Note: the PDK is modified. The flow below ran on IHP SG13G2 with a modified .lib file, in which the cells' delays, pin capacitances and power were randomly rescaled. The results are therefore not those of the original IHP SG13G2. The other PDK files (.lef, .gds, wire RC) are unchanged.

## src/rtl/ts_pulser.sv

```systemverilog
// ts_pulser: time-slot sequencer and pulser for one probe channel.
// Steps o_slot through four slots; each slot fires a hit/gnd burst on the
// masked lanes, then a hush (blanking) interval, then a one-cycle ADC start.
// Optional feature macro: DEADTIME_EN inserts DEAD_TICKS idle cycles at every
// HIT->GND and GND->HIT transition inside a burst.
// Handshake: none. Parameters are sampled only on the o_slot_start cycle,
// when the table is already addressed by the new o_slot value.
// MIN_TS must be at least 2 so offset 0 is never the last cycle of a slot.
module ts_pulser #(
    parameter int unsigned DEAD_TICKS = 2,
    parameter int unsigned MIN_TS     = 2
) (
    input  logic        clk,
    input  logic        rst_n,
    input  logic        i_enable,
    input  logic [15:0] i_ts_time,
    input  logic [3:0]  i_pulse_mask,
    input  logic [7:0]  i_pulse_hit,
    input  logic [7:0]  i_pulse_gnd,
    input  logic [3:0]  i_pulse_count,
    input  logic [15:0] i_pulse_hush,
    output logic [1:0]  o_slot,
    output logic        o_slot_start,
    output logic [3:0]  o_hit,
    output logic [3:0]  o_gnd,
    output logic        o_hush,
    output logic        o_adc_start,
    output logic        o_busy
);

    typedef enum logic [2:0] {IDLE, HIT, GND, HUSH, ADC, WAIT} state_t;

    state_t      state, n_state;
    logic [7:0]  ph_cnt, n_ph;        // cycles left in current hit/gnd phase after this one
    logic [15:0] hush_cnt, n_hcnt;    // cycles left in hush after this one
    logic [3:0]  pair_cnt, n_pair;    // pairs left, including the current one
    logic [15:0] ts_cnt, n_ts;        // offset within the slot
    logic [15:0] ts_last;             // last offset of the current slot
    logic [1:0]  n_slot;
    logic        n_start, n_hush, n_adc, n_busy;
    logic [3:0]  n_hit, n_gnd;

    logic [3:0]  lat_mask, lat_count;
    logic [7:0]  lat_hit, lat_gnd;
    logic [15:0] lat_hush;

    // Effective parameters: live table values on the start cycle, latched ones after
    logic [3:0]  p_mask, p_count;
    logic [7:0]  p_hit, p_gnd;
    logic [15:0] p_hush, ts_eff;

    assign p_mask  = o_slot_start ? i_pulse_mask  : lat_mask;
    assign p_count = o_slot_start ? i_pulse_count : lat_count;
    assign p_hit   = o_slot_start ? i_pulse_hit   : lat_hit;
    assign p_gnd   = o_slot_start ? i_pulse_gnd   : lat_gnd;
    assign p_hush  = o_slot_start ? i_pulse_hush  : lat_hush;
    assign ts_eff  = (i_ts_time < 16'(MIN_TS)) ? 16'(MIN_TS) : i_ts_time;

    // Entry into the blanking interval (a zero hush goes straight to ADC)
    state_t      hz_state;
    logic        hz_hush, hz_adc;
    assign hz_state = (p_hush != 16'd0) ? HUSH : ADC;
    assign hz_hush  = (p_hush != 16'd0);
    assign hz_adc   = (p_hush == 16'd0);

`ifdef DEADTIME_EN
    localparam logic [7:0] DEAD8 = 8'(DEAD_TICKS);
    logic [7:0] dead_cnt, n_dead;     // dead cycles left before the phase drives
`else
    logic unused_dead_ticks;
    assign unused_dead_ticks = (DEAD_TICKS != 0);
`endif

    // Next-state and next-output decode for the slot timer and burst FSM
    always_comb begin
        n_state = state;
        n_ph    = ph_cnt;
        n_hcnt  = hush_cnt;
        n_pair  = pair_cnt;
        n_ts    = ts_cnt + 16'd1;
        n_slot  = o_slot;
        n_start = 1'b0;
        n_hit   = 4'd0;
        n_gnd   = 4'd0;
        n_hush  = 1'b0;
        n_adc   = 1'b0;
`ifdef DEADTIME_EN
        n_dead  = dead_cnt;
`endif
        if (!i_enable) begin
            n_state = IDLE;
            n_ts    = 16'd0;
            n_slot  = 2'd0;
        end else if (state == IDLE) begin
            n_state = WAIT;
            n_ts    = 16'd0;
            n_slot  = 2'd0;
            n_start = 1'b1;
        end else if (o_slot_start) begin
            // Offset 0: decide how the burst begins, skipping empty phases
            n_pair = p_count;
            if (p_count == 4'd0 || p_mask == 4'd0 || (p_hit == 8'd0 && p_gnd == 8'd0)) begin
                n_state = hz_state;
                n_hcnt  = p_hush - 16'd1;
                n_hush  = hz_hush;
                n_adc   = hz_adc;
            end else if (p_hit != 8'd0) begin
                n_state = HIT;
                n_ph    = p_hit - 8'd1;
                n_hit   = p_mask;
            end else begin
                n_state = GND;
                n_ph    = p_gnd - 8'd1;
                n_gnd   = p_mask;
            end
        end else if (ts_cnt == ts_last) begin
            // Slot ends: any unfinished burst is dropped, outputs go low
            n_state = WAIT;
            n_ts    = 16'd0;
            n_slot  = o_slot + 2'd1;
            n_start = 1'b1;
        end else begin
            case (state)
                HIT: begin
`ifdef DEADTIME_EN
                    if (dead_cnt != 8'd0) begin
                        n_dead = dead_cnt - 8'd1;
                        if (dead_cnt == 8'd1) n_hit = p_mask;
                    end else
`endif
                    if (ph_cnt != 8'd0) begin
                        n_ph  = ph_cnt - 8'd1;
                        n_hit = p_mask;
                    end else if (p_gnd != 8'd0) begin
                        n_state = GND;
                        n_ph    = p_gnd - 8'd1;
`ifdef DEADTIME_EN
                        n_dead  = DEAD8;
                        if (DEAD8 == 8'd0) n_gnd = p_mask;
`else
                        n_gnd   = p_mask;
`endif
                    end else if (pair_cnt > 4'd1) begin
                        n_pair = pair_cnt - 4'd1;
                        n_ph   = p_hit - 8'd1;
                        n_hit  = p_mask;
                    end else begin
                        n_state = hz_state;
                        n_hcnt  = p_hush - 16'd1;
                        n_hush  = hz_hush;
                        n_adc   = hz_adc;
                    end
                end
                GND: begin
`ifdef DEADTIME_EN
                    if (dead_cnt != 8'd0) begin
                        n_dead = dead_cnt - 8'd1;
                        if (dead_cnt == 8'd1) n_gnd = p_mask;
                    end else
`endif
                    if (ph_cnt != 8'd0) begin
                        n_ph  = ph_cnt - 8'd1;
                        n_gnd = p_mask;
                    end else if (pair_cnt > 4'd1) begin
                        n_pair = pair_cnt - 4'd1;
                        if (p_hit != 8'd0) begin
                            n_state = HIT;
                            n_ph    = p_hit - 8'd1;
`ifdef DEADTIME_EN
                            n_dead  = DEAD8;
                            if (DEAD8 == 8'd0) n_hit = p_mask;
`else
                            n_hit   = p_mask;
`endif
                        end else begin
                            n_ph  = p_gnd - 8'd1;
                            n_gnd = p_mask;
                        end
                    end else begin
                        n_state = hz_state;
                        n_hcnt  = p_hush - 16'd1;
                        n_hush  = hz_hush;
                        n_adc   = hz_adc;
                    end
                end
                HUSH: begin
                    if (hush_cnt != 16'd0) begin
                        n_hcnt = hush_cnt - 16'd1;
                        n_hush = 1'b1;
                    end else begin
                        n_state = ADC;
                        n_adc   = 1'b1;
                    end
                end
                ADC:     n_state = WAIT;
                default: n_state = state;
            endcase
        end
        n_busy = (n_state != IDLE) && (n_state != WAIT);
    end

    // State, counters, parameter latch and registered outputs
    always_ff @(posedge clk) begin
        if (!rst_n) begin
            state        <= IDLE;
            ph_cnt       <= 8'd0;
            hush_cnt     <= 16'd0;
            pair_cnt     <= 4'd0;
            ts_cnt       <= 16'd0;
            ts_last      <= 16'd0;
            lat_mask     <= 4'd0;
            lat_count    <= 4'd0;
            lat_hit      <= 8'd0;
            lat_gnd      <= 8'd0;
            lat_hush     <= 16'd0;
            o_slot       <= 2'd0;
            o_slot_start <= 1'b0;
            o_hit        <= 4'd0;
            o_gnd        <= 4'd0;
            o_hush       <= 1'b0;
            o_adc_start  <= 1'b0;
            o_busy       <= 1'b0;
`ifdef DEADTIME_EN
            dead_cnt     <= 8'd0;
`endif
        end else begin
            state        <= n_state;
            ph_cnt       <= n_ph;
            hush_cnt     <= n_hcnt;
            pair_cnt     <= n_pair;
            ts_cnt       <= n_ts;
            o_slot       <= n_slot;
            o_slot_start <= n_start;
            o_hit        <= n_hit;
            o_gnd        <= n_gnd;
            o_hush       <= n_hush;
            o_adc_start  <= n_adc;
            o_busy       <= n_busy;
`ifdef DEADTIME_EN
            dead_cnt     <= n_dead;
`endif
            if (o_slot_start) begin
                lat_mask  <= i_pulse_mask;
                lat_count <= i_pulse_count;
                lat_hit   <= i_pulse_hit;
                lat_gnd   <= i_pulse_gnd;
                lat_hush  <= i_pulse_hush;
                ts_last   <= ts_eff - 16'd1;
            end
        end
    end

endmodule

```

## config.mk

```make
export PLATFORM = ihp-sg13g2
export DESIGN_NAME = ts_pulser
export DESIGN_NICKNAME = d
export VERILOG_FILES = /design/src/rtl/ts_pulser.sv
export SDC_FILE = /design/constraint.sdc
export NUM_CORES = 1
export LEC_CHECK = 0
export BUFFER_PORTS_ARGS = -buffer_cell sg13g2_buf_2
export CAP_MARGIN = 15
export CORE_MARGIN = 17
export CORE_UTILIZATION = 54
export DETAILED_ROUTE_END_ITERATION = 8
export LIB_FILES = /design/modified/sg13g2_stdcell_typ_1p20V_25C.lib
export PLACE_DENSITY = 0.78
export SLEW_MARGIN = 20
export SYNTH_ARGS = -nofsm -noshare
export SYNTH_HDL_FRONTEND = slang
export SYNTH_SLANG_ARGS = --single-unit
```

## constraint.sdc

```tcl
create_clock -name clk -period 2.1 [get_ports clk]
set_clock_uncertainty 0.2 [all_clocks]
set_input_delay 0.21 -clock clk [delete_from_list [all_inputs] [get_ports clk]]
set_output_delay 0.21 -clock clk [all_outputs]
set_load 0.01 [all_outputs]
```

## ihp-sg13g2_excerpts/config.mk

```make
# Some lines of ihp-sg13g2/config.mk
# The design's config.mk overrides what is set with ?=.
export DONT_USE_CELLS += \
sg13g2_lgcp_1 \
sg13g2_sighold \
sg13g2_slgcp_1 \
sg13g2_dfrbp_2
export IO_PLACER_V ?= Metal2
export IO_PLACER_H ?= Metal3
export CORE_MARGIN ?= 17.5
export PLACE_DENSITY ?= 0.65
export MIN_ROUTING_LAYER    ?= Metal2
export MAX_ROUTING_LAYER    ?= Metal5
```

## ihp-sg13g2_excerpts/tech.lef

```lef
# Some lines of ihp-sg13g2/lef/sg13g2_tech.lef
LAYER Metal2
  TYPE ROUTING ;
  DIRECTION VERTICAL ;
  PITCH 0.48 ;
  WIDTH 0.20 ;
END Metal2
LAYER Metal3
  TYPE ROUTING ;
  DIRECTION HORIZONTAL ;
  PITCH 0.42 ;
  WIDTH 0.20 ;
END Metal3
LAYER Metal4
  TYPE ROUTING ;
  DIRECTION VERTICAL ;
  PITCH 0.48 ;
  WIDTH 0.20 ;
END Metal4
LAYER Metal5
  TYPE ROUTING ;
  DIRECTION HORIZONTAL ;
  PITCH 0.42 ;
  WIDTH 0.20 ;
END Metal5
# Some lines of ihp-sg13g2/lef/sg13g2_stdcell.lef
SITE CoreSite
  CLASS CORE ;
  SIZE 0.48 BY 3.78 ;
END CoreSite
```

## ihp-sg13g2_excerpts/setRC.tcl

```tcl
# Some lines of ihp-sg13g2/setRC.tcl
# Resistance in kohm and capacitance in pF, per um of wire. Final timing uses extracted values instead.
set_layer_rc -layer Metal2 -resistance 2.53519E-03 -capacitance 1.69121E-04
set_layer_rc -layer Metal3 -resistance 1.54329E-03 -capacitance 1.82832E-04
set_layer_rc -layer Metal4 -resistance 6.31424E-04 -capacitance 1.66454E-04
set_layer_rc -layer Metal5 -resistance 6.84051E-04 -capacitance 8.57431E-05
set_wire_rc -signal -resistance 2.07259E-03 -capacitance 1.73072E-04
set_wire_rc -clock -resistance 2.48603E-03 -capacitance 1.44812E-04
```

## ihp-sg13g2_excerpts/modified/cells.lib

```liberty
/* modified .lib: these are not the original PDK's values */
/* Excerpt of the modified library that the flow read. It holds, for a selection of cell families,
   the type with the most instances after synthesis of the first run. It also covers part of the
   worst setup path after layout of the first run. Delay tables are given for some arcs of that
   path, cut to the rows and columns near its slews and loads. Where several tables fit an arc's
   edges, the slowest sets its delay; tables that set no delay on this path are left out. The other
   tables are samples, cut to their first index points. Everything else is left out. */
/* /design/modified/sg13g2_stdcell_typ_1p20V_25C.lib (modified) */
library (sg13g2_stdcell_typ_1p20V_25C) {
  delay_model : table_lookup;
  capacitive_load_unit (1,pf);
  leakage_power_unit : "1pW";
  time_unit : "1ns";
  voltage_unit : "1V";
  nom_voltage : 1.2;
  power_lut_template (POWER_7x7ds1) {
    variable_1 : input_transition_time;
    variable_2 : total_output_net_capacitance;
  }
  lu_table_template (TIMING_DELAY_7x7ds1) {
    variable_1 : input_net_transition;
    variable_2 : total_output_net_capacitance;
  }
  power_lut_template (passive_POWER_7x1ds1) {
    variable_1 : input_transition_time;
  }
  cell (sg13g2_a21oi_1) {
    area : 9.072;
    cell_leakage_power : 80.1339;
    pin (Y) {
      direction : "output";
      function : "!((A1*A2)+B1)";
      timing () {
        related_pin : "A1";
        timing_sense : negative_unate;
        timing_type : combinational;
        cell_fall (TIMING_DELAY_7x7ds1) {
          index_1 ("0.0186, 0.0966, 0.174");
          index_2 ("0.001, 0.0234, 0.039");
          values ( \
            "0.0272462, 0.0926511, 0.136829", \
            "0.0473565, 0.121638, 0.166215", \
            "0.0599377, 0.147133, 0.194189" \
          );
        }
      }
      internal_power () {
        related_pin : "B1";
        rise_power (POWER_7x7ds1) {
          index_1 ("0.0186, 0.0966");
          index_2 ("0.001, 0.0234");
          values ( \
            "0.00297645, 0.00357032", \
            "0.00289756, 0.00324001" \
          );
        }
      }
    }
    pin (A1) {
      direction : "input";
      capacitance : 0.00382768;
    }
    pin (A2) {
      direction : "input";
      capacitance : 0.00387285;
    }
    pin (B1) {
      direction : "input";
      capacitance : 0.00365543;
    }
  }
  cell (sg13g2_and2_1) {
    area : 9.072;
    cell_leakage_power : 72.9333;
    pin (X) {
      direction : "output";
      function : "(A*B)";
      timing () {
        related_pin : "A";
        timing_sense : positive_unate;
        timing_type : combinational;
        cell_rise (TIMING_DELAY_7x7ds1) {
          index_1 ("0.0186, 0.0966");
          index_2 ("0.001, 0.0234");
          values ( \
            "0.0729272, 0.14859", \
            "0.108336, 0.18507" \
          );
        }
      }
    }
    pin (A) {
      direction : "input";
      capacitance : 0.00312735;
    }
    pin (B) {
      direction : "input";
      capacitance : 0.00311943;
    }
  }
  cell (sg13g2_buf_1) {
    area : 7.2576;
    cell_leakage_power : 73.9124;
    pin (X) {
      direction : "output";
      function : "A";
    }
    pin (A) {
      direction : "input";
      capacitance : 0.00203705;
    }
  }
  cell (sg13g2_buf_4) {
    area : 14.5152;
    pin (X) {
      direction : "output";
      function : "A";
      timing () {
        related_pin : "A";
        timing_sense : positive_unate;
        timing_type : combinational;
        cell_fall (TIMING_DELAY_7x7ds1) {
          index_1 ("0.0186, 0.0966");
          index_2 ("0.001, 0.0936");
          values ( \
            "0.046209, 0.093718", \
            "0.0738854, 0.122141" \
          );
        }
      }
    }
    pin (A) {
      direction : "input";
      capacitance : 0.00333193;
    }
  }
  cell (sg13g2_dfrbpq_1) {
    area : 48.9888;
    cell_leakage_power : 413.518;
    pin (Q) {
      direction : "output";
      function : "IQ";
    }
    pin (CLK) {
      direction : "input";
      capacitance : 0.00368367;
      internal_power () {
        rise_power (passive_POWER_7x1ds1) {
          index_1 ("0.0186, 0.0966");
          values ( \
            "0.0165702, 0.0159907" \
          );
        }
      }
    }
    pin (D) {
      direction : "input";
      capacitance : 0.00188809;
    }
    pin (RESET_B) {
      direction : "input";
      capacitance : 0.00676526;
    }
    ff (IQ,IQN) {
      clear : "RESET_B'";
      clocked_on : "CLK";
      next_state : "D";
    }
  }
  cell (sg13g2_dfrbpq_2) {
    area : 50.8032;
    pin (Q) {
      direction : "output";
      function : "IQ";
      timing () {
        related_pin : "CLK";
        timing_sense : non_unate;
        timing_type : rising_edge;
        cell_rise (TIMING_DELAY_7x7ds1) {
          index_1 ("0.0186, 0.0966");
          index_2 ("0.001, 0.0468, 0.078");
          values ( \
            "0.182552, 0.260777, 0.308256", \
            "0.223481, 0.301696, 0.349139" \
          );
        }
      }
    }
    pin (CLK) {
      direction : "input";
      capacitance : 0.00369615;
    }
    pin (D) {
      direction : "input";
      capacitance : 0.00189296;
    }
    pin (RESET_B) {
      direction : "input";
      capacitance : 0.00682386;
    }
    ff (IQ,IQN) {
      clear : "RESET_B'";
      clocked_on : "CLK";
      next_state : "D";
    }
  }
  cell (sg13g2_inv_1) {
    area : 5.4432;
    cell_leakage_power : 27.0914;
    pin (Y) {
      direction : "output";
      function : "!(A)";
      timing () {
        related_pin : "A";
        timing_sense : negative_unate;
        timing_type : combinational;
        cell_rise (TIMING_DELAY_7x7ds1) {
          index_1 ("0.0186, 0.0966, 0.174");
          index_2 ("0.001, 0.0234");
          values ( \
            "0.0168631, 0.0696155", \
            "0.0326634, 0.104451", \
            "0.0405566, 0.132045" \
          );
        }
      }
    }
    pin (A) {
      direction : "input";
      capacitance : 0.00338359;
    }
  }
  cell (sg13g2_mux2_1) {
    area : 18.144;
    cell_leakage_power : 165.047;
    pin (X) {
      direction : "output";
      function : "(!S*A0)+(S*A1)";
    }
    pin (A0) {
      direction : "input";
      capacitance : 0.00311422;
    }
    pin (A1) {
      direction : "input";
      capacitance : 0.00323076;
    }
    pin (S) {
      direction : "input";
      capacitance : 0.00565635;
    }
  }
  cell (sg13g2_mux2_2) {
    area : 19.9584;
    pin (X) {
      direction : "output";
      function : "(!S*A0)+(S*A1)";
      timing () {
        related_pin : "S";
        timing_sense : negative_unate;
        timing_type : combinational;
        when : "(A0 * !A1)";
        cell_fall (TIMING_DELAY_7x7ds1) {
          index_1 ("0.0186, 0.0966");
          index_2 ("0.001, 0.0468");
          values ( \
            "0.190352, 0.283879", \
            "0.230047, 0.323874" \
          );
        }
      }
    }
    pin (A0) {
      direction : "input";
      capacitance : 0.00310473;
    }
    pin (A1) {
      direction : "input";
      capacitance : 0.0032203;
    }
    pin (S) {
      direction : "input";
      capacitance : 0.00564724;
    }
  }
  cell (sg13g2_nand2_1) {
    area : 7.2576;
    cell_leakage_power : 55.247;
    pin (Y) {
      direction : "output";
      function : "!(A*B)";
    }
    pin (A) {
      direction : "input";
      capacitance : 0.00380943;
    }
    pin (B) {
      direction : "input";
      capacitance : 0.00393112;
    }
  }
  cell (sg13g2_nand3_1) {
    area : 9.072;
    pin (Y) {
      direction : "output";
      function : "!(A*B*C)";
      timing () {
        related_pin : "A";
        timing_sense : negative_unate;
        timing_type : combinational;
        cell_fall (TIMING_DELAY_7x7ds1) {
          index_1 ("0.0186, 0.0966, 0.174");
          index_2 ("0.001, 0.0234");
          values ( \
            "0.0377795, 0.155009", \
            "0.0597017, 0.18669", \
            "0.0736446, 0.217003" \
          );
        }
      }
    }
    pin (A) {
      direction : "input";
      capacitance : 0.0038013;
    }
    pin (B) {
      direction : "input";
      capacitance : 0.00397253;
    }
    pin (C) {
      direction : "input";
      capacitance : 0.0039325;
    }
  }
  cell (sg13g2_nor2_1) {
    area : 7.2576;
    cell_leakage_power : 65.5096;
    pin (Y) {
      direction : "output";
      function : "!(A+B)";
      timing () {
        related_pin : "A";
        timing_sense : negative_unate;
        timing_type : combinational;
        cell_rise (TIMING_DELAY_7x7ds1) {
          index_1 ("0.0186, 0.0966");
          index_2 ("0.001, 0.0234");
          values ( \
            "0.0327194, 0.134875", \
            "0.0511763, 0.159151" \
          );
        }
      }
    }
    pin (A) {
      direction : "input";
      capacitance : 0.00422655;
    }
    pin (B) {
      direction : "input";
      capacitance : 0.00405749;
    }
  }
  cell (sg13g2_o21ai_1) {
    area : 9.072;
    cell_leakage_power : 87.3816;
    pin (Y) {
      direction : "output";
      function : "!((A1+A2)*B1)";
      timing () {
        related_pin : "A2";
        timing_sense : negative_unate;
        timing_type : combinational;
        cell_rise (TIMING_DELAY_7x7ds1) {
          index_1 ("0.0186, 0.0966, 0.174");
          index_2 ("0.001, 0.0234");
          values ( \
            "0.061408, 0.227182", \
            "0.0922923, 0.264592", \
            "0.113969, 0.301135" \
          );
        }
      }
    }
    pin (A1) {
      direction : "input";
      capacitance : 0.00401214;
    }
    pin (A2) {
      direction : "input";
      capacitance : 0.00397531;
    }
    pin (B1) {
      direction : "input";
      capacitance : 0.00381946;
    }
  }
  cell (sg13g2_or2_1) {
    area : 9.072;
    cell_leakage_power : 74.6817;
    pin (X) {
      direction : "output";
      function : "(A+B)";
    }
    pin (A) {
      direction : "input";
      capacitance : 0.00325875;
    }
    pin (B) {
      direction : "input";
      capacitance : 0.0030322;
    }
  }
  cell (sg13g2_or2_2) {
    area : 10.8864;
    pin (X) {
      direction : "output";
      function : "(A+B)";
      timing () {
        related_pin : "A";
        timing_sense : positive_unate;
        timing_type : combinational;
        cell_fall (TIMING_DELAY_7x7ds1) {
          index_1 ("0.0186, 0.0966, 0.174, 0.3294");
          index_2 ("0.001, 0.0468");
          values ( \
            "0.151917, 0.250763", \
            "0.190544, 0.290047", \
            "0.220388, 0.321251", \
            "0.267392, 0.37283" \
          );
        }
      }
    }
    pin (A) {
      direction : "input";
      capacitance : 0.00324204;
    }
    pin (B) {
      direction : "input";
      capacitance : 0.00301439;
    }
  }
  cell (sg13g2_tiehi) {
    area : 7.2576;
    cell_leakage_power : 38.3236;
    pin (L_HI) {
      direction : "output";
      function : "1";
    }
  }
  cell (sg13g2_xnor2_1) {
    area : 14.5152;
    cell_leakage_power : 116.86;
    pin (Y) {
      direction : "output";
      function : "!(A^B)";
      timing () {
        related_pin : "A";
        timing_sense : non_unate;
        timing_type : combinational;
        cell_rise (TIMING_DELAY_7x7ds1) {
          index_1 ("0.0186, 0.0966");
          index_2 ("0.001, 0.0234, 0.039");
          values ( \
            "0.0500444, 0.171502, 0.254239", \
            "0.0753828, 0.201096, 0.284169" \
          );
        }
      }
      internal_power () {
        related_pin : "B";
        rise_power (POWER_7x7ds1) {
          index_1 ("0.0186, 0.0966, 0.174");
          index_2 ("0.001, 0.0234");
          values ( \
            "0.0129661, 0.0129122", \
            "0.0124165, 0.0126734", \
            "0.0124256, 0.0126962" \
          );
        }
      }
    }
    pin (A) {
      direction : "input";
      capacitance : 0.00624019;
    }
    pin (B) {
      direction : "input";
      capacitance : 0.00564802;
    }
  }
}
```

The following results are with the modified .lib, not the original.
# Word-level counts from Yosys, hierarchy flattened

Index checks and enable logic that the tools add are counted.
Widths: inputs -> output; s select.

Flip-flop bits (word level): 117

Add/subtract/negate cells: 9
Bitwise logic cells: 4
Magnitude comparators: 2
Reductions and logical operators: 24
Eq/ne operators: 15
Multiplexer cells: 89

Operator list:

| kind                  | count |
|---|---|
| $mux 16               | 12 |
| $mux 4                | 25 |
| $mux 8                | 11 |
| $pmux 16 s3           | 1 |
| $sub 16x1->16 const B | 3 |
| $mux 3                | 13 |
| $reduce_bool 16->1    | 2 |
| $pmux 4 s2            | 3 |
| $reduce_bool 8->1     | 3 |
| $sub 8x1->8 const B   | 3 |
| $mux 1                | 19 |
| $add 16x1->16 const B | 1 |
| $eq 16x16->1          | 1 |
| $logic_not 16->1      | 1 |
| $logic_not 8->1       | 2 |
| $lt 16x2->1 const B   | 1 |
| $pmux 8 s2            | 1 |
| $ne 3x3->1 const B    | 5 |
| $reduce_and 7->1      | 2 |
| $pmux 3 s4            | 1 |
| $reduce_and 9->1      | 1 |
| $logic_not 4->1       | 2 |
| $eq 3x2->1 const B    | 2 |
| $pmux 1 s3            | 2 |
| other kinds (18)      | 26 |

# Longest topological paths before layout

Gate-level depths: netlist of the first run.

Depth in word-level cells: 13
Gate-level depth with buffers: 13
Depth with buffers taken out: 8

# Least setup slack after synthesis of the first run

Ideal clock, no wire load.

Path type: flip-flop to flip-flop
Start: register o_slot_start
End: register hush_cnt[4]
Arrival: 1853 ps
Path buffers: 5
Setup time: 132 ps
Data required time: 1768 ps
Slack: -85 ps
Stages on the path, launching flop included: 14
Period minus slack after synthesis: 2185 ps
Cell sequence: dfrbpq_1 > buf_8 > mux2_2 > or2_1 > buf_4 > or4_1 > buf_4 > o21ai_1 > nand3_1 > or2_1 > buf_2 > buf_8 > o21ai_1 > a21oi_1

Longest elaborated chain between the ends: 8
Elaborated cells between the ends (all ways): 30
Those cells by class: 1 x add/sub; 6 x eq/ne; 13 x mux; 10 x reduce/logical

RTL lines:

| element                | RTL line      | source |
|---|---|---|
| start, declared        | 23            | `output logic o_slot_start,` |
| start signal, assigned | 233           | `o_slot_start <= n_start;` |
| $mux 16                | -             |  |
| $sub 16x1->16          | 104, 149, 181 |  |
| $mux 16                | 143, 164      |  |
| $mux 16                | 134           | `end else if (p_gnd != 8'd0) begin` |
| $mux 16                | 131           | `if (ph_cnt != 8'd0) begin` |
| $pmux 16 s3            | 123           | `case (state)` |
| $mux 16                | 116           | `end else if (ts_cnt == ts_last) begin` |
| $mux 16                | 99            | `end else if (o_slot_start) begin` |
| end signal, assigned   | 229           | `hush_cnt <= n_hcnt;` |
| end, declared          | 35            | `logic [15:0] hush_cnt, n_hcnt;` |

Parallel ways exist; a longest one is shown, timed or not. The select of a mux whose other input is x is not followed.
A chain may end at the register's enable or synchronous reset.

# Worst setup path in the final report of the first run

Ends and elaborated chain as after synthesis.

# Cells and area after synthesis of the first run, for the excerpt's cell types

Cells by type:

| cell type                     | count | total area (sq um) |
|---|---|---|
| dfrbpq_1                      | 113   | 5535.7 |
| nor2_1                        | 100   | 725.8 |
| nand2_1                       | 93    | 675.0 |
| a21oi_1                       | 85    | 771.1 |
| o21ai_1                       | 74    | 671.3 |
| buf_1                         | 69    | 500.8 |
| xnor2_1                       | 52    | 754.8 |
| and2_1                        | 40    | 362.9 |
| nand3_1                       | 25    | 226.8 |
| inv_1                         | 21    | 114.3 |
| mux2_1                        | 19    | 344.7 |
| or2_1                         | 12    | 108.9 |
| buf_4                         | 2     | 29.0 |
| mux2_2                        | 1     | 20.0 |
| tiehi                         | 1     | 7.3 |
| types not in the excerpt (19) | 210   | 2403.2 |
| total                         | 917   | 13251.5 |

# Slew, load and delay along the final worst setup path of the first run

Loads are pin plus wire capacitance. Wire resistance can move a delay away from a plain table lookup.

Path type: flip-flop to flip-flop
Clock arrival at the launching flip-flop: 0.2487 ns

Arcs:

| cell type | arc      | edges        | input wire delay (ns) | input transition (ns) | load (pF) | cell delay (ns) | arrival at the output (ns) |
|---|---|---|---|---|---|---|---|
| dfrbpq_2  | CLK -> Q | rise -> rise | 0.0000                | 0.0175                | 0.0211    | 0.2162          | 0.4649 |
| mux2_2    | S -> X   | rise -> fall | 0.0001                | 0.0598                | 0.0079    | 0.2254          | 0.6903 |
| or2_1     | A -> X   | fall -> fall | 0.0001                | 0.0512                | 0.0073    | 0.1554          | 0.8458 |
| or4_1     | A -> X   | fall -> fall | 0.0001                | 0.0499                | 0.0144    | 0.3134          | 1.1593 |
| o21ai_1   | A2 -> Y  | fall -> rise | 0.0002                | 0.0992                | 0.0097    | 0.1600          | 1.3195 |
| nand3_1   | A -> Y   | rise -> fall | 0.0001                | 0.1402                | 0.0117    | 0.1326          | 1.4522 |
| or2_2     | A -> X   | fall -> fall | 0.0002                | 0.1129                | 0.0317    | 0.2634          | 1.7158 |
| buf_4     | A -> X   | fall -> fall | 0.0006                | 0.0965                | 0.0399    | 0.0938          | 1.8102 |
| o21ai_1   | A2 -> Y  | fall -> rise | 0.0003                | 0.0337                | 0.0050    | 0.0968          | 1.9074 |
| a21oi_1   | A1 -> Y  | rise -> fall | 0.0001                | 0.0890                | 0.0054    | 0.0598          | 1.9673 |

Arrival: 1.9673 ns
Data required time: 2.0160 ns
Slack: 0.0487 ns

The following results are with the modified .lib, not the original.
==> results of run 1 <==
per-layer routing:
layer   vias to the layer above  track usage (%)  part of all wire, %
Metal3                      278             15.5                   42
Metal2                     3209             26.8                   51
Metal1                     3732                -                    -
Metal4                        6            0.503                  6.3
Metal5                        -                0                 0.16
timing repair:
| action | in CTS | in global routing |
|---|---|---|
| endpoints found under the setup margin | 0 | 21 |
| hold endpoints to repair | 37 | 0 |
| hold buffers | 39 | 0 |
| gates resized for setup | 0 | 2 |
| setup buffers | 0 | 6 |
logic make-up after synthesis:
kind of cell              synth area share, %
xor gates and xnor gates                 8.76
and+or+nand+nor                          25.8
muxes                                    2.75
buffers and inverters                    5.35
other                                  0.0548
AOI/OAI and AO/OA                        15.5
DFF                                      41.8
through the flow:
step	total power [mW]	TNS (ns)	cell area, µm²
4_1_cts	11.6	0	17100
3_5_place_dp	6.44	0	14800
5_1_grt	12.0	-0.634	17200
3_3_place_gp	6.42	0	14800
6_report	11.7	0	17200
2_1_floorplan	6.07	-0.123	14100
area by class of cell:
type                            count  area [µm²]
Sequential cell                   113        5540
Timing Repair Buffer              202        1980
Inverter                           21         114
Multi-Input combinational cell    707        7010
Tie cell                          113         820
Clock buffer                       64        1720
Fill cell                        1093        6400
critical path, cell delays in order (launching register included):
cell and delay [ns]:
dfrbpq_2 0.22, mux2_2 0.23, or2_1 0.16, or4_1 0.31, o21ai_1 0.16, nand3_1 0.13, or2_2 0.26, buf_4 0.09
o21ai_1 0.10, a21oi_1 0.06
worst max-delay path by stage:
stage                     slack (ns)  cells past startpoint           to
after floorplan                -0.02                     13  hush_cnt[4]
after global placement          0.11                      9  hush_cnt[4]
after detailed placement        0.04                      9  hush_cnt[4]
after CTS                       0.02                      9  hush_cnt[4]
after global routing           -0.07                     10  hush_cnt[4]
final                           0.05                      9  hush_cnt[4]
flip-flops by register name, indices dropped and copies added, names as in the netlist:
register / cells
lat_hit: 8
state: 3
lat_mask: 4
pair_cnt: 4
o_slot_start: 1
lat_gnd: 8
ts_last: 16
ph_cnt: 8
o_busy: 1
o_slot: 2
hush_cnt: 16
lat_hush: 16
o_hit: 4
o_adc_start: 1
o_gnd: 4
ts_cnt: 16
o_hush: 1
cells in the final DEF, fill, tap and decap left out, types with 2 or more instances in the layout:
cell           count
nor4_1            25
a221oi_1          13
nand3_1           25
dlygate4sd3_1     39
buf_1             84
dfrbpq_1         112
o21ai_1           74
or3_1              6
nand3b_1           6
and4_1             3
nor2b_1            9
xor2_1            28
nand2b_1          18
xnor2_1           52
tiehi            113
or2_1             11
a21o_1            13
buf_16            16
buf_8             34
nor3_2             2
and2_1            40
or4_1              2
nand2_1           93
nand4_1           13
nor2_1           100
mux2_1            19
buf_4             16
a21oi_1           85
nor3_1            41
buf_2             77
inv_1             21
a22oi_1           24
report_power, final:
part / total [mW] / internal [mW] / switching [mW]
logic: 1.80 / 0.864 / 0.941
registers: 4.75 / 4.66 / 0.0875
clock network: 5.12 / 4.18 / 0.936
total: 11.7 / 9.70 / 1.96
==> summary.md, run 1 <==
| Metric | Value |
|---|---|
| Status | `complete, but fails checks` |
| Failing checks | `fanout limit` |
| Req. time, crit path | `2.02 ns` |
| Top area cells in the synthesized netlist | `dfrbpq_1 (42%), a21oi_1 (5.8%), xnor2_1 (5.7%)` |
| Slew Limit Fails | `0` |
| Worst R2R Start | `o_slot_start` |
| Initial DRC count | `between 500 and 600` |
| Rows | `40` |
| Die Wd | `between 150 and 200 µm` |
| Congestion Overflow GR | `0` |
| Slew Limit Headroom | `between 80% and 90%` |
| GP Congestion | `0.542` |
| Flop2flop setup slack | `0.05 ns` |
| CP max FO | `7` |
| Final Hold Fails | `0` |
| Vias in the first global route | `7195` |
| Root buffer cell | `buf_8` |
| Final setup fails | `0` |
| Max-fanout violation count | `1` |
| Worst skew pair latency | `about 0.25 ns` |
| 1st-pass router iterations | `5` |
| Metal3 routed WL | `about 12000 µm` |
| Arr. time, crit path | `between 1.5 and 2 ns` |
| Final wirelength | `between 20000 and 30000 µm` |
| Die Ht | `between 150 and 200 µm` |
| Worst Hold Class | `in2reg` |
| Initial Util | `between 50% and 60%` |
| Leakage power total | `352 nW` |
| DRC viols | `0` |
| Reg-to-Reg End | `hush_cnt[4]` |
| Synth unique cells | `34` |
| Fin util | `72.9%` |
| Setup CP Type | `reg2reg` |
| Placed cells | `roughly 1100` |
| Vias per std cell | `roughly 5.9` |
| PortBufs | `72` |
| CTS sink cnt | `113` |
| NumNets Final | `about 1300` |
| Cell Count, Final, Fillers Out | `approximately 1200` |
| DP Wirelength | `20400 µm` |
| Antenna violations before repair | `0` |
| #FFs+latches synth | `roughly 110` |
| Maximum VDD drop | `between 9 and 10 mV` |
| Metal2 wire length | `14200 µm` |
| Syn Inst Count | `around 920` |
| Final setup margin | `roughly 0.05 ns` |
| First-pass GRT wire length | `approximately 45000 µm` |
| CP Launch Point | `o_slot_start` |
| Antenna diode count | `0` |
| Worst hold start | `i_ts_time[0]` |
| Pre-CTS WS | `0.0353 ns` |
| Clock transition at the registers of the reported paths | `around 0.020 ns` |
| Wire length on Metal4 | `between 1500 and 2000 µm` |
| Mapped Area | `roughly 13000 µm²` |
| Top cell type by total area after synthesis | `dfrbpq_1` |
| Syn_area_per_cell | `14.5 µm²` |
| Core ar. | `~24000 µm²` |
| Drt wl/cell | `~23 µm` |
| Max Cap Violations | `0` |
| YS warnings | `1` |
| Tmin final | `~2.1 ns` |
| Area grow syn2layout | `29.7%` |
| Primary FF master, synth | `dfrbpq_1` |
| Pin count of the biggest net entering global routing | `17` |
| Share of cells above drive strength 1 | `approximately an eighth` |
| Worst Hold Depth | `4` |
| Power Density | `679 nW/µm²` |
| Worst setup SP type | `flip-flop` |
| CTS tree | `built` |
| CTS Buffer Depth | `3` |
| Antenna Nets Post-Route | `0` |
| Sequential fraction of the synthesis area | `around two fifths` |
| Max frequency | `487 MHz` |
| Gr usage total | `between 10 and 15%` |
| Synth top area share | `between 40% and 50%` |
| Hold slack | `around 0.025 ns` |
| Synth cell count leaders | `dfrbpq_1 (113), nor2_1 (100), nand2_1 (93)` |
| Crit. End Element | `flip-flop` |
| Top Ports | `73` |
| Hold Path Sink | `ts_last[0]` |
| Most frequent cell after synthesis | `dfrbpq_1` |
| Tapcells | `0` |
| Worst Tran Pin Value | `approximately 0.43 ns` |
| Htree depth | `5` |
| DR vias | `7225` |
| Final worst-path cycle share | `between 90% and 100%` |
| DIE AREA | `~36000 µm²` |
| CTS buffer count | `a little under 50` |
| R2r worst-path depth | `9` |
(Power assumes the default switching activity.)
==> run 2, diff against run 1 <==
- CORE_MARGIN: 17 -> 22
- PLACE_DENSITY: 0.78 -> default
- PLACE_DENSITY_LB_ADDON: default -> 0.05
The following results are with the modified .lib, not the original.
==> run 2 against run 1 <==
The flow still finishes with violations (fanout limit). Core utilization decreased by 2.0 points. Maximum frequency increased by 3.0%. Setup slack improved by 0.061 ns. Total power increased by 0.12%. Largest power group unchanged. Highest routed layer unchanged.
==> summary.md, run 2 (synthesis results as in run 1) <==
| Metric | Value |
|---|---|
| Worst Tran Pin Value | `about 0.38 ns` |
| Metal2 wire length | `about 15000 µm` |
| Rows | `41` |
| Setup TNS Final | `0 ns` |
| Most frequent cells in the layout | `tiehi (113), dfrbpq_1 (112), nor2_1 (100)` |
| Wire length on Metal4 | `roughly 1200 µm` |
| Initial DRC count | `between 300 and 400` |
| Antenna violations before repair | `0` |
| Arr. time, crit path | `around 1.9 ns` |
| Fin util | `between 70% and 80%` |
| Max Cap Violations | `0` |
| GP Congestion | `0.514` |
| CTS Buffer Depth | `3` |
| Final Hold Fails | `0` |
| GR Util Metal2 | `~24%` |
| Top Ports | `73` |
| Die Wd | `roughly 200 µm` |
| Fillers | `1183` |
| Worst Hold Class | `in2reg` |
| Worst path most repeated cell | `a21oi_1` |
| Tapcells | `0` |
| Vias per std cell | `5.86` |
| 1st-pass router iterations | `5` |
| Die Ht | `~200 µm` |
| Worst setup SP type | `flip-flop` |
| CTS sink cnt | `about 110` |
| Req. time, crit path | `2.01 ns` |
| CP max FO | `8` |
| Drt wl/cell | `23.2 µm` |
| Status | `complete, but fails checks` |
| Commonest non-fill, non-tap cell in the layout | `tiehi` |
| Tmin final | `1.99 ns` |
| Metal3 routed WL | `roughly 12000 µm` |
| Final worst-path cycle share | `about 95%` |
| Setup CP Type | `reg2reg` |
| Max frequency | `roughly 500 MHz` |
| CTS tree | `built` |
| Congestion Overflow GR | `0` |
| Slew Limit Headroom | `between 80% and 90%` |
| Leakage power total | `about 370 nW` |
| First-pass GRT wire length | `~45000 µm` |
| Delay-heaviest family, CP | `simple AND/OR/NAND/NOR gates` |
| PortBufs | `slightly above 70` |
| Crit. End Element | `flip-flop` |
| Antenna Nets Post-Route | `0` |
| Slowest cell delay on critical path | `between 0.2 and 0.3 ns` |
| CP cell instances | `buf_2 > buf_1 > nor3_1 > a21oi_1 > or4_1 > buf_1 > a22oi_1 > a21oi_1 > or2_2 > buf_2 > o21ai_1 > a21oi_1` |
| Maximum VDD drop | `approximately 27 mV` |
| Slew Limit Fails | `0` |
| Vias in the first global route | `7242` |
| Cell at the slowest stage of the critical path | `or4_1` |
| NumNets Final | `1270` |
| DP Wirelength | `around 21000 µm` |
| Htree depth | `5` |
| Worst Path Buf+Inv | `4` |
| Metal4 GRT Util | `0.0112%` |
| Share of cells above drive strength 1 | `between 10% and 20%` |
| Area grow syn2layout | `29.7%` |
| Antenna diode count | `0` |
| Gr usage total | `9.67%` |
| Failing checks | `fanout limit` |
| Final wirelength | `28400 µm` |
| Max-fanout violation count | `1` |
| Core ar. | `about 24000 µm²` |
| Root buffer cell | `buf_8` |
| Busiest grt layer | `Metal2` |
| GRT Metal3 Usage | `between 15 and 20%` |
| DRC viols | `0` |
| Pin count of the biggest net entering global routing | `17` |
| CTS buffer count | `49` |
| Final setup fails | `0` |
| DR vias | `just over 7000` |
| Worst skew pair latency | `between 0.2 and 0.3 ns` |
| Initial Util | `54.6%` |
| DIE AREA | `roughly 40000 µm²` |
| Power Density | `a little under 700 nW/µm²` |
| Clock transition at the registers of the reported paths | `~0.020 ns` |
-- run 2: changes by cell type in the layout (fill, tap and decap cells not counted) --
cell           change
buf_1              +6
buf_2              +1
buf_8              -1
dlygate4sd3_1      -2
-- run 2: layout make-up --
type / instances / area (µm²) / share of cell area [%]
clock buffer: 64 / 1720 / 10.0
tie: 113 / 820 / 4.77
sequential: 113 / 5540 / 32.2
inverter: 21 / 114 / 0.665
multi-input combinational: 707 / 7010 / 40.8
timing repair buffer: 206 / 1980 / 11.5
-- run 2: path summary, 6_finish.rpt --
path                                     from  cells past startpoint           to  slack (ns)
worst max-delay path             o_slot_start                     12  hush_cnt[4]        0.11
worst min-delay path            i_ts_time[11]                      4  ts_last[12]        0.02
worst max register to register   o_slot_start                     12  hush_cnt[4]        0.11
worst min register to register    lat_mask[0]                      2     o_gnd[0]        0.11
-- run 2: timing repair --
action | 4_1_cts | 5_1_grt
gates resized for setup | 0 | 2
endpoints found under the hold margin | 37 | 1
hold buffers | 36 | 1
setup buffers | 0 | 6
endpoints found under the setup margin | 0 | 13
-- run 2: report_power, final --
group	switching [mW]	total [mW]	internal, mW
combinational	0.947	1.80	0.856
sequential	0.0862	4.74	4.66
clock	0.952	5.13	4.18
total	1.99	11.7	9.70
-- run 2: routing by layer --
layer / vias up / part of all wire [%]
Metal3: 229 / 44
Metal5: - / 0.21
Metal4: 7 / 4.1
Metal2: 3212 / 52
Metal1: 3728 / -
-- run 2: worst min-delay path: cells and delay by family --
kind                      cells  cell delay, ns
xor gates and xnor gates      1            0.07
AOI/OAI and AO/OA             1            0.04
buffers and inverters         1            0.06
and+or+nand+nor               1            0.05
-- run 2: per-stage QoR --
step | hold WS (ns) | std cells | worst slack (ns) | area (µm²) | power [mW]
after global routing | 0.0111 | 1224 | -0.0177 | 17200 | 12.0
after detailed placement | 0.102 | 1117 | 0.0599 | 14800 | 6.46
after global placement | 0.0967 | 1117 | 0.138 | 14800 | 6.45
final | 0.0160 | 1224 | 0.109 | 17200 | 11.7
after CTS | 0.00145 | 1217 | 0.0444 | 17100 | 11.7
after floorplan | 0.0901 | 1029 | -0.0236 | 14100 | 6.07
==> run 3, diff against run 2 <==
- CORE_UTILIZATION: 54 -> 38
- CTS_CLUSTER_SIZE: default -> 7
- clock period: 2.1 -> 2.55 ns (I/O delays scaled with it)
The following results are with the modified .lib, not the original.
==> run 3 against run 2 <==
The flow still finishes with violations (fanout limit). Sequential share of layout area grew 0.59 points. Wire length grew 0.58%. Combinational power shrank 21%. Total power shrank 18%. Maximum frequency shrank 15%. Global-route usage shrank 2.5 points.
==> summary.md, run 3 (synthesis results as in run 1) <==
| Metric | Value |
|---|---|
| Metal2 wire length | `~15000 µm` |
| CP cell instances | `mux2_2 > or2_1 > or4_1 > o21ai_1 > nand3_1 > buf_1 > or2_2 > buf_1 > o21ai_1 > a21oi_1` |
| Initial DRC count | `just over 300` |
| Setup CP Type | `reg2reg` |
| Arr. time, crit path | `about 2.3 ns` |
| # Post-CTS Setup Buffers | `0` |
| Antenna Nets Post-Route | `0` |
| Metal3 routed WL | `around 13000 µm` |
| Setup TNS Final | `0 ns` |
| Crit. End Element | `flip-flop` |
| Worst Hold Depth | `3` |
| Delay-heaviest family, CP | `simple AND/OR/NAND/NOR gates` |
| Area post-placement | `14700 µm²` |
| Congestion Overflow GR | `0` |
| Req. time, crit path | `~2.5 ns` |
| Slew Limit Headroom | `between 80% and 90%` |
| Tmin final | `~2.3 ns` |
| Flop2flop setup slack | `~0.20 ns` |
| Reg-to-Reg End | `hush_cnt[0]` |
| Max frequency | `426 MHz` |
| Max Cap Violations | `0` |
| Area grow syn2layout | `27.3%` |
| Drt wl/cell | `~24 µm` |
| Worst R2R Start | `o_slot_start` |
| Max-fanout violation count | `1` |
| PortBufs | `a little over 70` |
| Htree depth | `5` |
| Final worst-path cycle share | `about 90%` |
| Initial Util | `38.4%` |
| Antenna diode count | `0` |
| DR vias | `approximately 6800` |
| Vias per std cell | `5.68` |
| Wire length on Metal4 | `approximately 740 µm` |
| Share of cells above drive strength 1 | `11.9%` |
| Gr usage total | `under 10%` |
| Slew Limit Fails | `0` |
| DP Wirelength | `22400 µm` |
| R2r worst-path depth | `10` |
| Pin count of the biggest net entering global routing | `17` |
| Fillers | `approximately 2100` |
| Rows | `49` |
| NumNets Final | `between 1000 and 1500` |
| Worst hold start | `rst_n` |
| Antenna violations before repair | `0` |
| RSZ-0062 raised after global routing | `no` |
| CTS tree | `built` |
| Fin area | `16900 µm²` |
| Die Ht | `around 230 µm` |
| CP max FO | `8` |
| Worst Tran Pin Value | `approximately 0.46 ns` |
| CTS buffer count | `~50` |
| Worst Hold Class | `in2reg` |
| Final setup fails | `0` |
| Final wirelength | `roughly 29000 µm` |
| 1st-pass router iterations | `4` |
| Vias in the first global route | `about 7000` |
| Slowest cell delay on critical path | `roughly 0.31 ns` |
| Failing checks | `fanout limit` |
| Worst setup SP type | `flip-flop` |
| Final Hold Fails | `0` |
| DRC viols | `0` |
| Final setup margin | `about 0.20 ns` |
| First-pass GRT wire length | `between 40000 and 50000 µm` |
| Most frequent cells in the layout | `dfrbpq_1 (113), tiehi (113), nor2_1 (100)` |
| Cell at the slowest stage of the critical path | `mux2_2` |
| Maximum VDD drop | `8.54 mV` |
| Pre-CTS WS | `~0.18 ns` |
| Worst Path Buf+Inv | `2` |
| GP Congestion | `around 0.54` |
| Fin util | `48.9%` |
| Leakage power total | `around 790 nW` |
| Die Wd | `between 200 and 250 µm` |
| Top Ports | `73` |
| DIE AREA | `about 53000 µm²` |
| Core ar. | `between 30000 and 40000 µm²` |
| Hold Path Sink | `hush_cnt[10]` |
| CTS Buffer Depth | `3` |
| Tapcells | `0` |
| Clock transition at the registers of the reported paths | `0.02 ns` |
| Power Density | `~570 nW/µm²` |
| CTS sink cnt | `113` |
| Worst skew pair latency | `around 0.25 ns` |
| Root buffer cell | `buf_8` |
| Status | `complete, but fails checks` |
-- run 3: layout make-up --
| type | instances | area (µm²) | share of cell area (%) |
|---|---|---|---|
| Sequential cell | 113 | 5540 | 32.8 |
| Tie cell | 113 | 820 | 4.86 |
| Clock buffer | 64 | 1720 | 10.2 |
| Inverter | 21 | 114 | 0.678 |
| Multi-Input combinational cell | 707 | 7000 | 41.5 |
| Timing Repair Buffer | 175 | 1670 | 9.93 |
-- run 3: worst max-delay path by stage --
stage | startpoint | to | slack [ns] | depth (start not counted)
2_1_floorplan | o_slot_start | hush_cnt[4] | 0.36 | 13
3_3_place_gp | o_slot_start | hush_cnt[2] | 0.22 | 10
3_5_place_dp | o_slot_start | hush_cnt[0] | 0.18 | 10
4_1_cts | o_slot_start | hush_cnt[0] | 0.16 | 10
5_1_grt | o_slot_start | hush_cnt[0] | 0.02 | 10
6_report | o_slot_start | hush_cnt[0] | 0.20 | 10
-- run 3: routing by layer --
| metal | track usage, % | vias to the layer above | share of wire, % |
|---|---|---|---|
| Metal5 | 0 | - | 0.063 |
| Metal4 | 0.0163 | 2 | 2.6 |
| Metal3 | 12.0 | 133 | 46 |
| Metal2 | 17.3 | 2972 | 52 |
| Metal1 | - | 3667 | - |
-- run 3: report_power, final --
| part | internal [mW] | switching (mW) | total, mW |
|---|---|---|---|
| sequential | 3.84 | 0.0722 | 3.91 |
| clock | 3.44 | 0.775 | 4.22 |
| combinational | 0.655 | 0.772 | 1.43 |
| total | 7.93 | 1.62 | 9.55 |
-- run 3: timing repair --
item	4_1_cts	5_1_grt
hold endpoints to repair	30	0
setup endpoints to repair	0	2
resized for setup	0	1
hold buffers	30	0
-- run 3: worst reg2reg max path, stage by stage (launching register included) --
cell and delay (ns):
dfrbpq_1 0.28, mux2_2 0.31, or2_1 0.25, or4_1 0.29, o21ai_1 0.13, nand3_1 0.09
buf_1 0.10, or2_2 0.27, buf_1 0.12, o21ai_1 0.12, a21oi_1 0.05
-- run 3: metrics by stage --
| stage | power, mW | std cells | hold WS [ns] |
|---|---|---|---|
| final | 9.55 | 1193 | 0.0112 |
| after global placement | 5.32 | 1099 | 0.0985 |
| after global routing | 9.85 | 1193 | 0.0107 |
| after floorplan | 5.00 | 1029 | 0.0901 |
| after detailed placement | 5.31 | 1099 | 0.100 |
| after CTS | 9.60 | 1193 | 0.00564 |
